===== config.mk =====
export PLATFORM = ihp-sg13g2
export DESIGN_NAME = alu_result_serializer
export DESIGN_NICKNAME = d
export VERILOG_FILES = /design/src/rtl/alu_result_serializer.sv
export SDC_FILE = /design/constraint.sdc
export NUM_CORES = 2
export LEC_CHECK = 0
export BUFFER_PORTS_ARGS = -buffer_cell sg13g2_buf_2
export CAP_MARGIN = 20
export CORE_MARGIN = 20
export CORE_UTILIZATION = 58
export DETAILED_ROUTE_END_ITERATION = 8
export GPL_TIMING_DRIVEN = 1
export PLACE_DENSITY = 0.83
export SLEW_MARGIN = 20
export SYNTH_ARGS = -nofsm -noshare
export SYNTH_HDL_FRONTEND = slang
export SYNTH_SLANG_ARGS = --single-unit

===== constraint.sdc =====
create_clock -name clk -period 1.2 [get_ports clk]
set_input_delay 0.12 -clock clk [delete_from_list [all_inputs] [get_ports clk]]
set_output_delay 0.12 -clock clk [all_outputs]
set_load 0.02 [all_outputs]

===== src/rtl/alu_result_serializer.sv =====
// alu_result_serializer
// Captures a wide ALU result two cycles after its opcode is issued and streams it
// out as a sequence of WORD_WIDTH words over a valid/ready handshake.
// Optional build macro: ALU_SER_MSB_FIRST_EN
//   undefined -> word 0 is alu_out[WORD_WIDTH-1:0] (least-significant word first)
//   defined   -> word 0 is alu_out[DATA_WIDTH-1 -: WORD_WIDTH] (most-significant word first)
// Results that arrive while a previous result is still streaming are discarded and
// counted in a saturating drop counter, except when they arrive exactly as the
// final word transfers, in which case they are chained with no bubble.

module alu_result_serializer #(
    parameter int DATA_WIDTH = 1024,
    parameter int WORD_WIDTH = 32
) (
    input  logic                  clk,
    input  logic                  rst_n,
    input  logic                  op_valid,
    input  logic [DATA_WIDTH-1:0] alu_out,
    output logic [WORD_WIDTH-1:0] out_data,
    output logic                  out_valid,
    input  logic                  out_ready,
    output logic                  out_last,
    output logic                  busy,
    output logic [7:0]            drop_cnt
);

    localparam int NUM_WORDS = DATA_WIDTH / WORD_WIDTH;
    localparam int IDX_W     = (NUM_WORDS > 1) ? $clog2(NUM_WORDS) : 1;
    localparam logic [IDX_W-1:0] LAST_IDX = IDX_W'(NUM_WORDS - 1);

    typedef enum logic {
        IDLE = 1'b0,
        SEND = 1'b1
    } state_t;

    state_t                  state_q;
    logic                    opValidS1_q;
    logic                    capValid_q;
    logic [DATA_WIDTH-1:0]   shiftBuf_q;
    logic [DATA_WIDTH-1:0]   shiftBuf_d;
    logic [IDX_W-1:0]        wordIdx_q;
    logic                    outValid_q;
    logic                    outLast_q;
    logic [7:0]              dropCnt_q;
    logic [WORD_WIDTH-1:0]   curWord;
    logic                    transfer;
    logic                    lastTransfer;

    // The current word always sits at the output end of the shift buffer, so
    // advancing to the next word is a single fixed shift with zero fill.
`ifdef ALU_SER_MSB_FIRST_EN
    assign curWord    = shiftBuf_q[DATA_WIDTH-1 -: WORD_WIDTH];
    assign shiftBuf_d = shiftBuf_q << WORD_WIDTH;
`else
    assign curWord    = shiftBuf_q[WORD_WIDTH-1:0];
    assign shiftBuf_d = shiftBuf_q >> WORD_WIDTH;
`endif

    assign transfer     = outValid_q && out_ready;
    assign lastTransfer = transfer && outLast_q;

    assign out_data  = curWord;
    assign out_valid = outValid_q;
    assign out_last  = outLast_q;
    assign busy      = (state_q == SEND);
    assign drop_cnt  = dropCnt_q;

    // Two-stage op_valid delay line aligned with the upstream mux latency.
    always_ff @(posedge clk or negedge rst_n) begin
        if (!rst_n) begin
            opValidS1_q <= 1'b0;
            capValid_q  <= 1'b0;
        end else begin
            opValidS1_q <= op_valid;
            capValid_q  <= opValidS1_q;
        end
    end

    // Serializer FSM: loads a result, walks its words on each handshake and
    // chains straight into the next result when one lands on the final transfer.
    always_ff @(posedge clk or negedge rst_n) begin
        if (!rst_n) begin
            state_q    <= IDLE;
            shiftBuf_q <= '0;
            wordIdx_q  <= '0;
            outValid_q <= 1'b0;
            outLast_q  <= 1'b0;
        end else begin
            case (state_q)
                IDLE: begin
                    if (capValid_q) begin
                        state_q    <= SEND;
                        shiftBuf_q <= alu_out;
                        wordIdx_q  <= '0;
                        outValid_q <= 1'b1;
                        outLast_q  <= (NUM_WORDS == 1);
                    end
                end
                SEND: begin
                    if (lastTransfer) begin
                        if (capValid_q) begin
                            state_q    <= SEND;
                            shiftBuf_q <= alu_out;
                            wordIdx_q  <= '0;
                            outValid_q <= 1'b1;
                            outLast_q  <= (NUM_WORDS == 1);
                        end else begin
                            state_q    <= IDLE;
                            shiftBuf_q <= shiftBuf_d;
                            wordIdx_q  <= '0;
                            outValid_q <= 1'b0;
                            outLast_q  <= 1'b0;
                        end
                    end else if (transfer) begin
                        shiftBuf_q <= shiftBuf_d;
                        wordIdx_q  <= wordIdx_q + IDX_W'(1);
                        outLast_q  <= (wordIdx_q == (LAST_IDX - IDX_W'(1)));
                    end
                end
                default: begin
                    state_q    <= IDLE;
                    outValid_q <= 1'b0;
                    outLast_q  <= 1'b0;
                end
            endcase
        end
    end

    // Count results that arrive while streaming and cannot be chained; saturates at 255.
    always_ff @(posedge clk or negedge rst_n) begin
        if (!rst_n) begin
            dropCnt_q <= 8'd0;
        end else if ((state_q == SEND) && capValid_q && !lastTransfer
                     && (dropCnt_q != 8'hFF)) begin
            dropCnt_q <= dropCnt_q + 8'd1;
        end
    end

endmodule


After elaboration in Yosys (flattened, before gate mapping):

Index checks and enable logic that the tools add are counted.

* add/subtract/negate cells: 2
* eq/ne operators: 5
* multiplexer cells: 19
* bitwise operators: 1
* reductions and logical operators: 8

Operator list (number)
* two-way mux 1024 bit: 4
* one-hot mux 1024 bit (2 select lines): 1
* two-way mux 5 bit: 3
* one-hot mux 5 bit (2 select lines): 1
* adder 8 x 1 -> 8 bit, second input constant: 1
* != test 8 bit, second input constant: 1
* two-way mux 1 bit: 7
* one-hot mux 1 bit (2 select lines): 3
* adder 5 x 1 -> 5 bit, second input constant: 1
* equality test 5 bit, second input constant: 1
* logical AND 1 bit: 5
* AND reduction 2 bit: 2
* != test 3 x 1 -> 1 bit, second input constant: 1
* != test 2 x 1 -> 1 bit, second input constant: 1
* != test 2 bit, second input constant: 1
* logical NOT 1 bit: 1
* NOT 1 bit: 1

* bits in registers: 1042
* word-level logic and storage cells: 43

Depth between registers and ports, before layout:

* depth after elaboration: 5
* mapped depth: 9
* gate-level depth less buffers: 3

Worst setup path before layout:

No wires, ideal clock.

* path kind: register -> register
* start: register state_q (netlist: busy)
* end: register shiftBuf_q[77]
* library setup time: 0.128 ns
* arrival time: 1.025 ns
* data required time: 1.072 ns
* setup slack: 0.047 ns
* cell stages (with the launch flop): 10
* path buffers: 6
* clock period less this slack: 1.153 ns
* path through: dfrbpq_1 buf_8 nand3_1 buf_4 and2_1 buf_8 buf_16 buf_16 buf_16 a22oi_1

* word-level cells in the longest chain between the ends: 3
* elaborated cells between the ends (all ways): 5

Ends and longest elaborated chain
* from (decl): RTL line 36 `state_t state_q;`
* from (signal assigned): RTL line 83 `state_q <= IDLE;`
* from (signal assigned): RTL line 92 `state_q <= SEND;`
* from (signal assigned): RTL line 102 `state_q <= SEND;`
* NOT 1 bit
* != test 2 bit (no source line)
* AND reduction 2 bit (no source line)
* to (signal assigned): RTL line 93 `shiftBuf_q <= alu_out;`
* to (signal assigned): RTL line 103 `shiftBuf_q <= alu_out;`
* to (signal assigned): RTL line 109 `shiftBuf_q <= shiftBuf_d;`
* to (decl): RTL line 39 `logic [DATA_WIDTH-1:0] shiftBuf_q;`

Parallel ways exist; a longest one is shown, timed or not.
A chain may end at the register's enable or synchronous reset.

Final worst setup path:

* start: register outValid_q (netlist: out_valid)
* end: register shiftBuf_q[150]

* word-level cells in the longest chain between the ends: 4
* elaborated cells between the ends (all ways): 6

Ends and longest elaborated chain
* from (decl): RTL line 42 `logic outValid_q;`
* from (signal assigned): RTL line 86 `outValid_q <= 1'b0;`
* from (signal assigned): RTL line 95 `outValid_q <= 1'b1;`
* from (signal assigned): RTL line 105 `outValid_q <= 1'b1;`
* logical AND 1 bit (*): RTL line 59 `assign transfer = outValid_q && out_ready;`
* logical AND 1 bit: RTL line 60 `assign lastTransfer = transfer && outLast_q;`
* two-way mux 1024 bit / != test 3 x 1 -> 1 bit (equally long branches)
* one-hot mux 1024 bit (2 select lines) / AND reduction 2 bit (equally long branches)

Mark *: on every way between the ends. The rest lies on a longest branch, timed or not.

==> flow_summary.toml <==
[worst_setup_path]
cp_data_arrival_time_ps = 1900
cp_top_family = "compound AO/OA/AOI/OAI gates"
r2r-end = "shiftBuf_q[150]"
worstPathRequired_ps = 1470
start_kind = "flip-flop"
cpMostUsedCell = "buf_16"
path_cells = "and4_2, buf_16, buf_16, buf_16, buf_16, o21ai_1, a22oi_1"
critical-path-max-stage-delay_ps = 370
cp_max_fo = 7
crit_buf_inv = 4
crit_type = "flip-flop to flip-flop"
ff2ff_setup_slack_ps = -440
slowest_stage = "a22oi_1"
ff2ff_path_depth = 7
worst_r2r_startpoint = "out_valid"
end_kind = "flip-flop"

[sta]
setup_violations = 1018
tightest_slew_ps = 525
max_freq_mhz = 611
drv_fanout = 1
setup_tns_ps = -145660
finalHoldViolCount = 0
rsz0062_at_grt = "true"
relSlewSlack_pct = 79.1
fin_skew_ps = 56.9
fin_crit_sh_pct = 136
fin_ws_ps = -436
fin_crit_ps = 1640
report.final.slew_viol_count = 0

[cells_and_area]
nNetsFinal = 11470
final_cells = 10452
areaGrowthSynthToFinish_pct = 47.5
drive_above_1_share_pct = 24.4

[global_route]
grt_max_degree = 17
antenna_found_initial = 4
grt_pass1_vias = 79540
gr-total-overflow = 0
gr-usage-all-layers_pct = 28.4
grt_pass1_wl_um = 733000

[clock_network]
insertion_delay_ps = 500
cts_max_level = 5
cts_tree = "done"
clockBufferDepth = 4
clk_pin_slew_worst_paths_ps = 40
numCtsBuffers = 180
cts_sinks = 1042
clk_root_buffer_cell = "buf_16"

[synth]
synth.distinct_cells = 30
synth_nets = 8079
ys_seq_elements = 1042
synthFlopType = "dfrbpq_1"
syn_inst = 7051
avgSynthCellArea_um2 = 16.0
synthTopCellsByArea = "dfrbpq_1 45%, a22oi_1 19%, o21ai_1 8.3%, and2_1 8.0%, inv_1 5.0%"
yosysTopAreaCell = "dfrbpq_1"
yosys_warnings = 1
synth_top_area_share_pct = 45.3
syn_area_um2 = 113000
synth-seq-area-share_pct = 45.3
synth.most_common_cell = "a22oi_1"
synthTopCellsByCount = "1986 x a22oi_1, 1042 x dfrbpq_1, 1031 x inv_1, 1026 x o21ai_1, 996 x and2_1"

[power]
p_leak_uw = 4.13
ir_drop_uv = 24100
p_total_uw = 159000
powerDensity_nw_per_um2 = 954

[floorplanning]
tapCellCount = 0
row_count = 115
die_h_um = 481
die-area_um2 = 231000
ios = 1071
die_w_um = 481
initial_utilization_pct = 58.9
core_area_um2 = 192000

[drt]
first_pass_iters = 9
route.detailed.drc = 87
wl_per_cell_um = 62.9
via_per_inst = 9.61
vias = 100456
dr.first_iter.drc_count = 22839
drt_wl_total_um = 657000
ant_nets = 0

[flow_run]
max_cap_viol_count = 0

[placed_design]
numPortBuffers = 1070
gp_congestion = 0.624
dp.cells = 9061
place_hpwl_um = 265000

[run_status]
status = "complete, but fails checks"
violations = "DRC, fanout limit, setup timing"

[worst_hold_path]
whs_path_depth = 4
hold_class = "input pin to flip-flop"
hold_path_end = "out_valid"
hold_start = "out_ready"
-- cells by family after synthesis --
kind of cell | after synthesis | share of synthesized area [%]
AOI/OAI and AO/OA | 3023 | 27.5
buffers and inverters | 1908 | 18.4
and+or+nand+nor | 1069 | 8.65
muxes | 9 | 0.145
DFF | 1042 | 45.3
-- cells in the final DEF (no fill, tap or decap), types with 243 or more instances in the layout --
master	netlist	routed
a22oi_1	1986	1986
buf_2	359	1455
dfrbpq_1	1042	1039
inv_1	1031	1031
o21ai_1	1026	1026
dlygate4sd3_1	0	1025
and2_1	996	989
buf_1	76	711
buf_16	106	472
buf_8	183	363
buf_4	152	243
-- how the worst max path moves through the flow --
stage	startpoint	cells past startpoint	slack, ps	to
final	out_valid	7	-440	shiftBuf_q[150]
after CTS	out_valid	9	-90	shiftBuf_q[267]
after floorplan	busy	9	50	shiftBuf_q[77]
after detailed placement	out_ready	10	-540	shiftBuf_q[173]
after global routing	out_valid	8	-420	shiftBuf_q[400]
after global placement	out_ready	9	-180	shiftBuf_q[160]
-- layout make-up --
cell class / count / area [µm²]
fillers: 3842 / 25200
flip-flops and latches: 1042 / 51100
inverters: 1032 / 5650
diodes: 8 / 43.5
repair buffers: 4085 / 60300
multi-input cells: 4101 / 41000
clock buffers: 184 / 8350
-- through the flow --
stage | hold slack, ps | cell area, µm² | setup WS, ps | util, %
floorplan | 152 | 113000 | 46.7 | -
global placement | 225 | 127000 | -181 | 66.4
detailed placement | 230 | 128000 | -538 | 66.6
CTS | 39.2 | 160000 | -93.1 | 83.7
global route | 83.0 | 166000 | -416 | 86.8
finish | 118 | 166000 | -436 | 86.8
-- tightest hold or removal path: cells and delay by family --
kind	cells	cell delay, ps
and+or+nand+nor	1	110
buffers and inverters	2	230
AOI/OAI and AO/OA	1	50
-- power by group --
part	switching, µW	internal, µW	total, µW
sequential	9190	62100	71300
clock	14100	22400	36500
combinational	28700	22100	50800
total	52000	107000	159000
-- sequential cells by signal (all words and copies together) (netlist names) --
name / cells
shiftBuf_q: 1024
drop_cnt: 8
wordIdx_q: 5
busy: 1
capValid_q: 1
opValidS1_q: 1
out_last: 1
out_valid: 1
-- what timing repair did --
action                                 in CTS  in global routing
gates cloned                                0                  0
resized for setup                         792                539
pin swaps                                 617                293
hold buffers                             1025                  0
setup buffers                              72                133
endpoints found under the hold margin    1025                  0
setup endpoints to repair                1003               1031
-- metal layers --
| layer | track usage, % | wire, µm | up-vias |
|---|---|---|---|
| Metal5 | 0.325 | 26500 | - |
| Metal4 | 18.6 | 216000 | 5157 |
| Metal3 | 33.9 | 202000 | 18352 |
| Metal2 | 66.0 | 213000 | 44463 |
| Metal1 | - | - | 32484 |
No activity file was read; power rests on OpenSTA's default activity.
